===== config.mk =====
export PLATFORM = ihp-sg13g2
export DESIGN_NAME = mem_stream_reader
export DESIGN_NICKNAME = d
export VERILOG_FILES = /design/src/rtl/mem_stream_reader_pkg.sv /design/src/rtl/mem_stream_reader_skid.sv /design/src/rtl/mem_stream_reader.sv
export SDC_FILE = /design/constraint.sdc
export NUM_CORES = 1
export LEC_CHECK = 0
export BUFFER_PORTS_ARGS = -buffer_cell sg13g2_buf_2
export CAP_MARGIN = 40
export CORE_MARGIN = 17
export CORE_UTILIZATION = 45
export DETAILED_ROUTE_END_ITERATION = 8
export MAX_ROUTING_LAYER = Metal4
export PLACE_DENSITY = 0.69
export SLEW_MARGIN = 40
export SYNTH_ARGS = -nofsm -noshare
export SYNTH_HDL_FRONTEND = slang
export SYNTH_SLANG_ARGS = --single-unit

===== constraint.sdc =====
create_clock -name clk -period 1.7 [get_ports clk]
set_input_delay 0.255 -clock clk [delete_from_list [all_inputs] [get_ports clk]]
set_output_delay 0.255 -clock clk [all_outputs]
set_load 0.03 [all_outputs]

===== src/rtl/mem_stream_reader_pkg.sv =====
// Shared types and sizing for the memory stream reader.
package mem_stream_reader_pkg;

    typedef enum logic {
        IDLE = 1'b0,
        READ = 1'b1
    } state_t;

    // Entries in the latency-absorbing output buffer
    localparam int unsigned BUF_DEPTH = 2;

endpackage


===== src/rtl/mem_stream_reader_skid.sv =====
// Two-entry register buffer that holds words returned by memory until the stream accepts them.
module stream_skid_buffer #(
    parameter int unsigned WIDTH = 32
) (
    input  logic             clk,
    input  logic             rst_n,
    input  logic             push,
    input  logic [WIDTH-1:0] din,
    input  logic             pop,
    output logic [WIDTH-1:0] qout,
    output logic             valid,
    output logic [1:0]       count
);

    logic [WIDTH-1:0] head_r;
    logic [WIDTH-1:0] tail_r;
    logic [1:0]       count_r;

    // Head always holds the oldest word; a pop shifts the tail forward.
    always_ff @(posedge clk or negedge rst_n) begin
        if (!rst_n) begin
            head_r  <= '0;
            tail_r  <= '0;
            count_r <= 2'd0;
        end else begin
            case ({push, pop})
                2'b10: begin
                    if (count_r == 2'd0) begin
                        head_r <= din;
                    end else begin
                        tail_r <= din;
                    end
                    count_r <= count_r + 2'd1;
                end
                2'b01: begin
                    head_r  <= tail_r;
                    count_r <= count_r - 2'd1;
                end
                2'b11: begin
                    // Pop implies at least one entry, so only occupancy 1 or 2 can reach here
                    if (count_r == 2'd1) begin
                        head_r <= din;
                    end else begin
                        head_r <= tail_r;
                        tail_r <= din;
                    end
                end
                default: begin
                end
            endcase
        end
    end

    assign qout  = head_r;
    assign valid = (count_r != 2'd0);
    assign count = count_r;

endmodule


===== src/rtl/mem_stream_reader.sv =====
// Read-side DMA engine: sequential memory reads streamed out on a valid/ready interface.
module mem_stream_reader
    import mem_stream_reader_pkg::*;
#(
    parameter int unsigned WIDTH         = 32,
    parameter int unsigned LOG2_OF_DEPTH = 4
) (
    input  logic                     clk,
    input  logic                     arst_n_in,
    input  logic [LOG2_OF_DEPTH-1:0] cmd_addr,
    input  logic [LOG2_OF_DEPTH:0]   cmd_len,
    input  logic                     cmd_valid,
    output logic                     cmd_ready,
    output logic [LOG2_OF_DEPTH-1:0] mem_read_addr,
    output logic                     mem_read_en,
    input  logic [WIDTH-1:0]         mem_qout,
    output logic [WIDTH-1:0]         qout,
    output logic                     output_valid,
    input  logic                     output_ready,
    output logic                     last,
    output logic                     busy
);

    localparam int unsigned AW = LOG2_OF_DEPTH;
    localparam int unsigned LW = LOG2_OF_DEPTH + 1;

    state_t          state;
    state_t          state_nxt;
    logic [AW-1:0]   addr_r;
    logic [LW-1:0]   remaining_r;
    logic [LW-1:0]   out_left_r;
    logic            inflight_r;
    logic [1:0]      buf_count;
    logic            pop_c;
    logic            issue_c;
    logic [2:0]      occ_c;

    assign pop_c = output_valid && output_ready;
    assign last  = output_valid && (out_left_r == LW'(1));
    // Buffer slots already claimed once this cycle's pop is accounted for
    assign occ_c = 3'(buf_count) + 3'(inflight_r) - 3'(pop_c);

    // State register
    always_ff @(posedge clk or negedge arst_n_in) begin
        if (!arst_n_in) begin
            state <= IDLE;
        end else begin
            state <= state_nxt;
        end
    end

    // Next-state logic; zero-length commands are consumed without leaving IDLE
    always_comb begin
        state_nxt = state;
        case (state)
            IDLE: begin
                if (cmd_valid && (cmd_len != LW'(0))) begin
                    state_nxt = READ;
                end
            end
            READ: begin
                if (pop_c && last) begin
                    state_nxt = IDLE;
                end
            end
            default: state_nxt = IDLE;
        endcase
    end

    // Output decode; a read is only issued when its word is guaranteed a buffer slot
    always_comb begin
        cmd_ready     = 1'b0;
        busy          = 1'b0;
        issue_c       = 1'b0;
        mem_read_en   = 1'b0;
        mem_read_addr = addr_r;
        case (state)
            IDLE: begin
                cmd_ready = 1'b1;
            end
            READ: begin
                busy        = 1'b1;
                issue_c     = (remaining_r != LW'(0)) && (occ_c < 3'(BUF_DEPTH));
                mem_read_en = issue_c;
            end
            default: begin
            end
        endcase
    end

    // Command registers, issue/output counters and the read-in-flight flag
    always_ff @(posedge clk or negedge arst_n_in) begin
        if (!arst_n_in) begin
            addr_r      <= '0;
            remaining_r <= '0;
            out_left_r  <= '0;
            inflight_r  <= 1'b0;
        end else begin
            inflight_r <= issue_c;
            if (cmd_valid && cmd_ready) begin
                addr_r      <= cmd_addr;
                remaining_r <= cmd_len;
                out_left_r  <= cmd_len;
            end else begin
                if (issue_c) begin
                    addr_r      <= addr_r + AW'(1);
                    remaining_r <= remaining_r - LW'(1);
                end
                if (pop_c) begin
                    out_left_r <= out_left_r - LW'(1);
                end
            end
        end
    end

    // Memory data lands one cycle after the read strobe and is captured unconditionally
    stream_skid_buffer #(
        .WIDTH (WIDTH)
    ) u_buf (
        .clk   (clk),
        .rst_n (arst_n_in),
        .push  (inflight_r),
        .din   (mem_qout),
        .pop   (pop_c),
        .qout  (qout),
        .valid (output_valid),
        .count (buf_count)
    );

endmodule


==> results of run 1 <==
## registers in the layout, indices dropped and copies added (netlist names)
register	flops
u_buf.qout	32
u_buf.tail_r	32
out_left_r	5
remaining_r	5
mem_read_addr	4
u_buf.count	2
inflight_r	1
state	1
## per-layer routing
metal   vias up  wire length (um)  track usage, %  share of wire (%)
Metal1     1353                 -               -                  -
Metal3       23              5561           11.28                 47
Metal5        -                 0               -                  0
Metal4        0               105               0               0.88
Metal2     1127              6234           15.67                 52
## power by group
part           total, mW  internal [mW]  switching [mW]
Sequential          4.33           3.98           0.351
Clock               1.25          0.734           0.514
Combinational       2.95           1.60            1.35
## through the flow
stage                     hold slack (ns)  setup WS [ns]
after CTS                         0.07079         0.1067
after floorplan                    0.2904         0.4607
after global routing              0.06614        0.08027
after detailed placement           0.3093         0.3171
after global placement             0.3058         0.3440
final                             0.08607         0.1993
## final timing paths
| kind | cells after the start | slack [ns] | from | to |
|---|---|---|---|---|
| max reg2reg | 6 | 0.36 | u_buf.count[0] | u_buf.qout[10] |
| min in group asynchronous | 1 | 0.15 | arst_n_in | u_buf.tail_r[8] |
| min reg2reg | 1 | 0.32 | u_buf.tail_r[4] | u_buf.tail_r[4] |
| max | 5 | 0.20 | u_buf.count[1] | mem_read_en |
| max in group asynchronous | 3 | 1.06 | arst_n_in | u_buf.qout[26] |
| min | 3 | 0.09 | cmd_addr[3] | mem_read_addr[3] |
## critical path: cells and delay by family (launching register included)
kind,cells,cell delay (ns)
AO/OA/AOI/OAI,2,0.33
buffers and inverters,3,0.38
flip-flops,1,0.22
## final cells by class
cell class              count  area [um2]
flip-flops and latches     82        4017
inverters                   7       38.10
clock inverters            14       76.20
multi-input cells         184        2671
fillers                   803        6670
clock buffers              17       391.9
repair buffers            122        1058
## placed cells by master (no fill, tap or decap), types with 3 or more instances in the layout
| cell | count |
|---|---|
| sg13g2_buf_2 | 95 |
| sg13g2_dfrbpq_1 | 82 |
| sg13g2_mux2_1 | 69 |
| sg13g2_mux2_2 | 30 |
| sg13g2_buf_1 | 27 |
| sg13g2_o21ai_1 | 22 |
| sg13g2_inv_1 | 21 |
| sg13g2_buf_8 | 16 |
| sg13g2_nand2_1 | 10 |
| sg13g2_a21oi_1 | 10 |
| sg13g2_nor2b_1 | 7 |
| sg13g2_nor2_1 | 6 |
| sg13g2_xnor2_1 | 6 |
| sg13g2_nand3_1 | 5 |
| sg13g2_nand2b_1 | 4 |
| sg13g2_nor3_1 | 3 |
| sg13g2_xor2_1 | 3 |
## repair_timing
item | 4_1_cts | 5_1_grt
endpoints found under the hold margin | 0 | 0
endpoints found under the setup margin | 0 | 1
setup buffers | 0 | 2
## cell families (layout without fill, tap and decap cells)
group / after synthesis / in the layout
XOR/XNOR: 9 / 9
AO/OA/AOI/OAI: 35 / 35
buffers and inverters: 22 / 160
flip-flops: 82 / 82
AND/OR/NAND/NOR: 41 / 41
multiplexers: 99 / 99
==> results.txt, run 1 <==
- STA classifies the critical path endpoint as an output pin.
* Final Cell Area: 8252 um2
- Worst relative slew slack: 85.58%
- Entering global routing, the biggest net connects 17 pins.
* YS warnings: 1
- In this run the static leakage power is 473.0 nW.
- Once detail routing completed, the nets flagged for antenna violations numbered 0.
- TritonCTS built the clock tree.
- The final reports fail on max-fanout violations.
- The finished layout holds 426 standard cells, fillers aside.
* Number of I/O port buffers: 85
- The number of clock buffers added by TritonCTS is 17.
- Detailed-router iteration count before antenna repair: 5
- Post-detailed-placement half-perimeter wirelength: 9149 um
- At the pin with the least slew margin, the transition time is 0.3617 ns.
* Synthesized area: 6920 um2
* Total Negative Setup Slacks: 0 ns
* Max Root-Sink Buffers: 2
- The synthesized design spends more area on one cell type than any other, namely sg13g2_dfrbpq_1.
- Synthesized area per cell: 24.03 um2
- In this run the horizontal extent of the chip is 158.0 um.
- Counting every sink on the clock net gives 82.
* Setup violators final: 0
- Fraction of the yosys area taken by sequential cells: 58.05%
- Worst path slowest cell: sg13g2_dfrbpq_1
- The number of hold-slack violations in the final timing report is 0.
* GRT Overall Usage: 9.182%
- DP Cell Count: 393
* Leading cell types by count after synthesis: sg13g2_dfrbpq_1 (82), sg13g2_mux2_1 (69), sg13g2_mux2_2 (30)
* Nature of the critical path startpoint: flip-flop
* Routed wire length: 11,900 um
* Main combinational cell family by area after synthesis: multiplexers
* P&R area growth vs syn: 19.24%
- # IOs: 86
- The count of final max-slew check failures came to 0.
- First-pass GRT wire length: 18,230 um
* Die Footprint: 24,970 um2
- Fraction of final layout cells sized beyond drive strength 1: 33.80%
- The first routing iteration left 109 violations.
- Number of storage elements in the synthesis netlist: 82
- The tool flagged a number of max-cap violations equal to 0.
* Total power per unit cell area: 1034 nW/um2
- Number of resized instances in the post-cts repair step: 0
- Dominant cell by count in the synthesized netlist: sg13g2_dfrbpq_1
- The core region is 14,920 um2.
* Initial standard-cell utilization of the core: 46.38%
- The clock period could shrink to 1.501 ns.
- Count of antenna diodes in the layout: 0
* Die height: 158.0 um
- Clk Latency, worst-skew pair: 0.34 ns
- In this run the cell area measured after placement is 7769 um2.
* Crit-path max cell delay: 0.22 ns
* Worst Path Required: 1.44 ns
- Dividing the final minimum period by the clock period gives 88.28%.
- The number of global-route vias before repair was 2,788.
- The max-fanout violation count is 1.
* Detail-routed net length per standard cell: 27.93 um
- The H-tree was split into 4 levels.
- Total via count in the routed design: 2,503
- In this run the biggest area consumer among cell types represents 58.05% of the synthesized area.
- Most instantiated flip-flop cell in the synthesis netlist: sg13g2_dfrbpq_1
- Of the total synthesized cell area, the portion taken by XOR and XNOR cells is 1.888%.
* Placement row count: 32
- Hold repair after CTS inserted 0 buffers.
* Hold WC Path Type: in -> reg
* Peak clock frequency supported by timing: 666.3 MHz
* Run status: finished with violations
* Setup repair after global routing missed its margin: no
- Worst clock skew on the final layout: 0.008652 ns
- Synth unique cells: 27
* Synthesized netlist cell count: 288
- Routed via count divided by cell count: 5.876
- VDD sags by at most 0.01055 V.
* Residual DRC: 0
- Core Util, Final: 55.30%
- Area fraction in compound gates after synthesis: 4.745%
- The worst setup path is of the reg -> out kind.
- In this run the clock root is driven by a sg13g2_buf_4.
* Endpoint arrival time on the critical path: 1.25 ns
- Traced cell by cell, the critical path runs through buf_1, a21oi_2, o21ai_1, inv_1, buf_2.
- Measured against the total synthesized area, the mux share comes to 26.74%.
* Weighted congestion at the end of routability-driven global placement: 0.6156
* Final net count: 459
- By area the synthesized netlist is led by sg13g2_dfrbpq_1 (58%), sg13g2_mux2_1 (18%), sg13g2_mux2_2 (8.7%).
* Overall power: 8.529 mW
- Syn_nets: 333
- Number of tapcells: 0
- After Yosys synthesis, and, or, nand and nor cells account for 5.218% of the synthesized area.
- Of all nets on the critical path, the largest fanout is 7.
* Total congestion overflow: 0
- After clock tree synthesis, the clock-pin slew on the worst setup and hold paths is 0.03 ns.
* Initial antenna violation count: 0
(Power assumes the default switching activity.)
==> run 2, diff against run 1 <==
--- a/config.mk
+++ b/config.mk
@@ -5,14 +5,15 @@
 export SDC_FILE = /design/constraint.sdc
 export NUM_CORES = 1
 export LEC_CHECK = 0
+export ABC_AREA = 1
 export BUFFER_PORTS_ARGS = -buffer_cell sg13g2_buf_2
 export CAP_MARGIN = 40
 export CORE_MARGIN = 17
 export CORE_UTILIZATION = 45
 export DETAILED_ROUTE_END_ITERATION = 8
+export GPL_ROUTABILITY_DRIVEN = 0
 export MAX_ROUTING_LAYER = Metal4
 export PLACE_DENSITY = 0.69
-export SLEW_MARGIN = 40
 export SYNTH_ARGS = -nofsm -noshare
 export SYNTH_HDL_FRONTEND = slang
 export SYNTH_SLANG_ARGS = --single-unit
==> run 2 against run 1 <==
  * The flow still finishes with violations (max-fanout violations)
  * Synthesized cell count rose by 36%
  * Setup slack improved by 0.039 ns
  * Hold slack better by 0.016 ns
  * Design area rose by 0.73%
  * Global-route usage up 1.2 points
  * Routed wire length up 12%
  * Sequential power about the same
  * Non-clock buffer count increased by 4
  * Power fell by 1.5%
  * Largest cell class unchanged
  * Largest power group unchanged
  * Highest routed layer unchanged
==> results.txt, run 2 <==
- Compared with the post-synthesis result, the final layout area differs by 19.64%.
* Reg2Reg Launch Point: u_buf.count[1]
- Post-detailed-placement half-perimeter wirelength: 10,360 um
* Detailed-router iteration count before antenna repair: 4
- The clock reaches the later pin of the worst-skew pair after 0.33 ns.
- In the final layout, the multi-input gates occupy 2478 um2.
- YS warnings: 1
- Endpoint of the lowest-slack register-to-register path: u_buf.qout[29]
- The worst pin sits at a relative slew slack of 90.41%.
- Hold WC Path Type: in -> reg
* DP Cell Count: 499
- After synthesis the netlist holds a flip-flop and latch count of 82.
- Residual DRC: 0
* Final Cell Area: 8312 um2
- The final route contains 3,075 vias.
* Post-synthesis xor/xnor area fraction: 1.672%
- Main combinational cell family by area after synthesis: simple AND/OR/NAND/NOR gates
- The number of global-route vias before repair is 3,402.
* Max-capacitance violation count: 0
* Synthesized netlist cell count: 391
- Instance area at placement: 7844 um2
- Net Sw Power: 2.538 mW
* Slack of the worst reg-to-reg path: 0.43 ns
* Die Footprint: 25,040 um2
* Worst clock skew on the final layout: 0.002948 ns
* Actual transition at the worst max-transition pin: 0.2404 ns
- Final net count: 563
- Worst Setup Path Type: reg -> out
* CTS clock-pin slew for the worst setup and hold paths: 0.04 ns
- For this run, the top clock speed supported by timing is 684.0 MHz.
- The number of hold-slack violations in the final timing report is 0.
- In this run, CTS created clock tree buffers numbering 17.
* Part of the total power dissipated in the clock network: 14.9%
- Reported leakage power: 467.3 nW
- Summing the areas of all compound-gate instances in the mapped netlist gives 12.10% of the synthesized area.
* Violations in the final reports: max-fanout violations
- Portion of total power attributed to combinational logic: 33.4%
- Basic-gate share of the synthesized area counting and, or, nand and nor cells: 13.53%
- Total setup buffers inserted after CTS: 0
- Total congestion overflow: 0
- # clock sinks: 82
* Initial antenna violation count: 0
* Setup violators final: 0
- The H-tree generated during clock tree synthesis spans 4 levels.
* Shortest clock period the worst path allows after layout: 1.462 ns
- Setup total negative slack on the finished layout was measured at 0 ns.
- Net switching is 30.22% of the power.
- Fill cell instance count of the final layout: 828
* Peak supply drop: 0.02037 V
- Across the whole layout, storage elements account for 4017 um2.
- Most instantiated flip-flop cell in the synthesis netlist: sg13g2_dfrbpq_1
* Endpoint arrival time on the critical path: 1.21 ns
- During tapcell insertion the tool placed 0 well taps.
- Root cell of the clock tree: sg13g2_buf_4
- Number of cells in the finished layout apart from fillers: 530
- The worst setup path is launched from a flip-flop.
- Synth unique cells: 24
- Worst reg2reg path depth: 9
- Yosys instantiated no cell more often than sg13g2_dfrbpq_1.
* Fraction of synthesized area in multiplexers: 8.359%
* Maximum number of pins on one net before global-route repair: 17
- The die is 158.3 um tall.
- In this run the remaining antenna-violating nets after routing total 0.
- Number of resized instances in the post-cts repair step: 0
- Top post-synthesis cells by area: sg13g2_dfrbpq_1 (58%), sg13g2_mux2_1 (8.4%), sg13g2_nand2_1 (7.2%)
- Placement row count: 32
* Worst Path Required: 1.44 ns
- Fraction of the yosys area taken by sequential cells: 57.83%
- Final Cycle Share: 86.00%
- The repair_antennas step left the layout with diodes totalling 0.
- Of the cells placed in the final design, the portion with a size suffix greater than 1 is 23.21%.
* Number of max-slew violations in the final report: 0
- Width of the die: 158.3 um
- Core area: 14,980 um2
- Post-CTS Hold Fix Bufs: 0
* Detail-routed net length per standard cell: 25.11 um
* Int Power: 5.859 mW
- # IOs: 86
- Of all cell types, the one taking the most synthesized area is sg13g2_dfrbpq_1.
* Initial standard-cell utilization of the core: 46.38%
* Total power per unit cell area: 1010 nW/um2
- The clock passes through at most 2 buffers.
* GRT Overall Usage: 10.38%
- The startpoint identified for the worst hold timing path is mem_qout[7].
* CTS tree: built
- Worst-case hold path end point: u_buf.qout[7]
- The flow ran to the end, but the final reports show violations.
- The number of nets in the synthesized netlist is 436.
- The synthesized netlist occupies a cell area of 6947 um2.
- Most common cell after layout, fill and taps aside: sg13g2_buf_2
* Maximum fanout along the worst path: 6
- In the synthesized netlist, the cells that appear most often are sg13g2_dfrbpq_1 (82), sg13g2_nand2_1 (69), sg13g2_inv_1 (44).
* Routed via count divided by cell count: 5.802
- Setup repair after global routing left no endpoint under its margin.
- Synthesized area per cell: 17.77 um2
- The top cell types in the final layout, fill and taps aside, are sg13g2_buf_2 (91), sg13g2_dfrbpq_1 (82), sg13g2_nand2_1 (69).
- For this block, the initial DRC count from the detailed router was 138.
- Number of I/O port buffers: 85
- The first global-routing pass estimated 21,150 um of wire.
- Registers are responsible for 51.6% of the overall power.
- The max-fanout violation count came to 1.
- The synthesized design devotes to its leading area cell type 57.83% of total area.
- STA classifies the critical path endpoint as an output pin.
- Routed wire length: 13,310 um
* Worst hold path depth: 3
-- run 2: changes by cell type in the layout (fill, tap and decap cells not counted), sizes merged, moves of 4 or more --
cell and change:
nand2 +62, buf +4, inv +41, a22oi +32, mux2 -67, nor2 +14, o21ai -15, a21oi +34
-- run 2: how the worst max path moves through the flow --
stage	from	endpoint	slack [ns]	cells past startpoint
6_report	state	mem_read_en	0.24	5
5_1_grt	state	mem_read_en	0.1	5
4_1_cts	state	mem_read_en	0.23	5
3_5_place_dp	output_ready	u_buf.qout[6]	0.42	7
3_3_place_gp	output_ready	u_buf.qout[6]	0.47	7
2_1_floorplan	state	mem_read_addr[0]	0.43	7
-- run 2: power by group through the flow --
stage / Combinational (mW) / Sequential [mW] / Clock [mW]
finish: 2.81 / 4.34 / 1.25
global route: 3.12 / 4.41 / 1.37
CTS: 2.84 / 4.34 / 1.27
detailed placement: 2.82 / 4.36 / 0
global placement: 2.74 / 4.34 / 0
floorplan: 1.65 / 4.66 / 0
-- run 2: area by class of cell --
cell class / count / share of cell area [%]
sequential: 82 / 48.33
multi-input combinational: 243 / 29.82
timing repair buffer: 126 / 12.99
clock buffer: 17 / 4.715
inverter: 48 / 3.231
clock inverter: 14 / 0.9168
-- run 2: metal layers --
metal | GRT usage, % | wire, um | part of all wire [%] | up-vias
Metal1 | - | - | - | 1635
Metal3 | 12.81 | 6297 | 47 | 41
Metal4 | 0.01833 | 207 | 1.6 | 0
Metal2 | 17.63 | 6804 | 51 | 1399
Metal5 | - | 0 | 0 | -
-- run 2: logic make-up after synthesis --
| family | after synthesis |
|---|---|
| xor gates and xnor gates | 8 |
| muxes | 32 |
| DFF | 82 |
| and+or+nand+nor | 118 |
| AOI/OAI and AO/OA | 85 |
| buffers and inverters | 66 |
-- run 2: critical path, stage by stage (launching register included) --
cell             delay [ns]
sg13g2_dfrbpq_1        0.21
sg13g2_inv_1           0.11
sg13g2_a21oi_1         0.09
sg13g2_nand2_1         0.16
sg13g2_nor2_1          0.15
sg13g2_buf_2           0.15
-- run 2: per-stage QoR --
stage | utilization, % | hold slack, ns | power [mW] | setup WS (ns)
finish | 55.49 | 0.1019 | 8.398 | 0.2379
global route | 55.49 | 0.07188 | 8.910 | 0.09605
CTS | 55.49 | 0.08683 | 8.451 | 0.2280
detailed placement | 52.36 | 0.2886 | 7.173 | 0.4191
global placement | 52.36 | 0.2783 | 7.075 | 0.4675
floorplan | - | 0.2660 | 6.306 | 0.4301
==> run 3, diff against run 2 <==
--- a/config.mk
+++ b/config.mk
@@ -6,14 +6,14 @@
 export NUM_CORES = 1
 export LEC_CHECK = 0
 export ABC_AREA = 1
-export BUFFER_PORTS_ARGS = -buffer_cell sg13g2_buf_2
 export CAP_MARGIN = 40
 export CORE_MARGIN = 17
 export CORE_UTILIZATION = 45
 export DETAILED_ROUTE_END_ITERATION = 8
+export DONT_BUFFER_PORTS = 1
 export GPL_ROUTABILITY_DRIVEN = 0
 export MAX_ROUTING_LAYER = Metal4
-export PLACE_DENSITY = 0.69
 export SYNTH_ARGS = -nofsm -noshare
 export SYNTH_HDL_FRONTEND = slang
+export SYNTH_HIERARCHICAL = 1
 export SYNTH_SLANG_ARGS = --single-unit
==> run 3 against run 2 <==
  * The run still ends with max-fanout violations unresolved
  * Critical endpoint unchanged
  * Core utilization fell by 5.1 points
  * Setup slack got worse by 0.081 ns
  * First-iteration DRC count rose by 38%
  * Sequential power rose by 9.4%
  * Critical path type unchanged
  * Design area rose by 2.9%
  * Global-route usage fell by 0.13 points
  * Sequential share of layout area fell by 1.3 points
  * Power rose by 3.0%
  * Cell count rose by 13%
  * Area after synthesis rose by 14%
==> results.txt, run 3 <==
* Run status: finished with violations
- The checks that failed: max-fanout violations.
* Worst hold path depth: 2
- The floorplan step defined a die boundary enclosing 27,700 um2.
- The number of antenna violations at the first check in global routing was 0.
* Top post-synthesis cells by area: sg13g2_dfrbpq_1 (51%), sg13g2_nand2_1 (12%), sg13g2_nand3_1 (9.0%)
* Ordered list of cells on the worst path: inv_2, nand2_2, nand2_2, inv_4, nand2_2, xnor2_1, nor2_2
- The clock reaches the later pin of the worst-skew pair after 0.33 ns.
* Hold WC Path Type: in -> reg
* H-tree Lvls: 4
- Dividing the detail-routed via count by the number of cells gives 5.801.
- Minimum setup slack after placement: 0.1952 ns
- Detail-routed net length per standard cell: 24.31 um
* Shortest clock period the worst path allows after layout: 1.543 ns
- Adding up every negative setup slack in the final design gives 0 ns.
- In this run the worst setup path begins at u_buf/count[0].
* Total congestion overflow: 0
- Reported leakage power: 566.3 nW
- In the routed design, unresolved DRC markers number 0.
* Final Cell Area: 8551 um2
- Die height: 166.4 um
- Most common cell after layout, fill and taps aside: sg13g2_nand2_1
- Top library cells by usage in the layout, fill and taps aside: sg13g2_nand2_1 (131), sg13g2_inv_1 (91), sg13g2_dfrbpq_1 (80)
* Placement row count: 34
- Data on the critical path arrives at its endpoint at 1.29 ns.
- From left edge to right edge, the die measures 166.4 um.
* # clock sinks: 82
* Number of storage elements in the synthesis netlist: 82
- Core area: 16,960 um2
* Setup repair after global routing missed its margin: no
- In this run the count of I/O pins placed on the die edge is 86.
- For this configuration, the core starts out at a cell density of 46.52%.
* Largest area contributor in the netlist: sg13g2_dfrbpq_1
- Static timing analysis puts the maximum clock frequency at 648.0 MHz.
- Reg2Reg Launch Point: u_buf/count[0]
- Maximum number of pins on one net before global-route repair: 83
- Compared with the post-synthesis result, the final layout area differs by 8.345%.
- Endpoints failing hold: 0
* GRT Overall Usage: 10.24%
- Final net count: 632
* Critical path endpoint category: output pin
- Synthesized area per cell: 14.73 um2
- The synthesized netlist occupies a cell area of 7893 um2.
- The first global-routing pass estimated 23,520 um of wire.
- Sorting the synthesized cells by how often they occur yields sg13g2_nand2_1 (131), sg13g2_dfrbpq_1 (82), sg13g2_nand3_1 (78).
- In this run the power density over the cells is 1012 nW/um2.
* Number of tapcells: 0
- Number of I/O port buffers: 0
- Yosys instantiated no cell more often than sg13g2_nand2_1.
- CTS tree: built
* YS warnings: 4
- 0 antenna diodes ended up in the layout.
- Hold path startpoint: mem_qout[30]
* Worst Setup Path Type: reg -> out
- At the worst endpoint, the required time is 1.44 ns.
* Final Cycle Share: 90.77%
* Starting DRT DRC Count: 191
- Actual transition at the worst max-transition pin: 0.2499 ns
- Across the routed clock network, the largest skew measured is 0.005633 ns.
- Maximum fanout along the worst path: 8
- Detailed-router iteration count before antenna repair: 4
- Fraction of the yosys area taken by sequential cells: 50.90%
- After layout, the worst setup slack is 0.1569 ns.
- For this run, the slowest stage of the critical path takes 0.22 ns.
- Total via count in the routed design: 3,475
- Synth unique cells: 27
- Nature of the critical path startpoint: flip-flop
- In the synthesized netlist the dominant register cell turns out to be sg13g2_dfrbpq_1.
* Root cell of the clock tree: sg13g2_buf_4
* Max-fanout violation count: 1
* Setup violators final: 0
- The number of nets handed over by synthesis was 581.
- Worst reg2reg path depth: 12
- Max-capacitance violation count: 0
* Routed wire length: 14,560 um
* Overall power: 8.651 mW
- Number of global-route vias before repair: 3,610
- Worst path slowest cell: sg13g2_dfrbpq_2
- Core Util, Final: 50.41%
* Post-detailed-placement half-perimeter wirelength: 10,780 um
* Worst relative slew slack: 90.03%
- Cell mode on critical path: sg13g2_nand2_2
* Clock buffers created by TritonCTS: 17
- Area share of the largest cell type after synthesis: 50.90%
- The count of final max-slew check failures is 0.
- Max Root-Sink Buffers: 2
* Instance area at placement: 7916 um2
- Fraction of final layout cells sized beyond drive strength 1: 13.19%
* CTS clock-pin slew for the worst setup and hold paths: 0.04 ns
- Across the VDD grid, the largest voltage drop is 0.01413 V.
* Synthesized netlist cell count: 536
- Post-route antenna net violation count: 0
run 3: cell types whose count changed after synthesis, sizes merged, moves of 7 or more:
cell,before,now
buf,18,25
nand2,72,172
inv,48,83
o21ai,7,38
a22oi,33,1
mux2,32,0
a21oi,45,12
nand3,7,78
run 3: stage by stage:
stage,hold slack (ns),instances
2_1_floorplan,0.2798,536
3_3_place_gp,0.2912,558
3_5_place_dp,0.2931,558
4_1_cts,0.008079,589
5_1_grt,0.001015,599
6_report,0.02198,599
run 3: per-layer routing:
metal / vias up / track usage (%) / wire [um]
Metal3: 50 / 11.48 / 6385
Metal5: - / - / 0
Metal2: 1572 / 18.83 / 7984
Metal1: 1853 / - / -
Metal4: 0 / 0.01642 / 194
run 3: what timing repair did:
action                                 in CTS  in global routing
setup buffers                               0                  0
resized for setup                           0                  2
hold buffers                                0                 10
endpoints found under the hold margin       0                 10
setup endpoints to repair                   0                  1
run 3: layout make-up:
type,instances,area (um2)
sequential,82,4021
inverter,83,469.9
clock buffer,17,391.9
multi-input combinational,346,3023
clock inverter,14,76.20
timing repair buffer,57,569.7
fill,999,8413
run 3: final timing paths:
path                                    endpoint  slack (ns)
worst max-delay path                 mem_read_en        0.16
worst min-delay path            u_buf/tail_r[30]        0.02
worst max register to register    u_buf/qout[17]        0.22
worst min register to register  u_buf/tail_r[29]        0.30
max in group asynchronous          u_buf/qout[2]        1.60
min in group asynchronous         u_buf/qout[19]        0.03
run 3: kinds of logic (layout without fill, tap and decap cells):
| family | count (synthesis) | count (layout) | share of synthesized area, % |
|---|---|---|---|
| AOI/OAI and AO/OA | 52 | 52 | 6.069 |
| DFF | 82 | 82 | 50.90 |
| and+or+nand+nor | 287 | 287 | 30.94 |
| xor gates and xnor gates | 7 | 7 | 1.287 |
| buffers and inverters | 108 | 171 | 10.80 |
run 3: power by group:
group | internal, mW | switching [mW] | total, mW
registers | 4.00 | 0.744 | 4.75
logic | 1.01 | 1.62 | 2.63
clock network | 0.734 | 0.540 | 1.27
total | 5.74 | 2.91 | 8.65
run 3: worst max-delay path, delay by kind of cell, from the launching register on:
family / cells / cell delay (ns)
simple gates: 4 / 0.52
flops: 1 / 0.22
buf+inv: 2 / 0.11
xor+xnor: 1 / 0.11
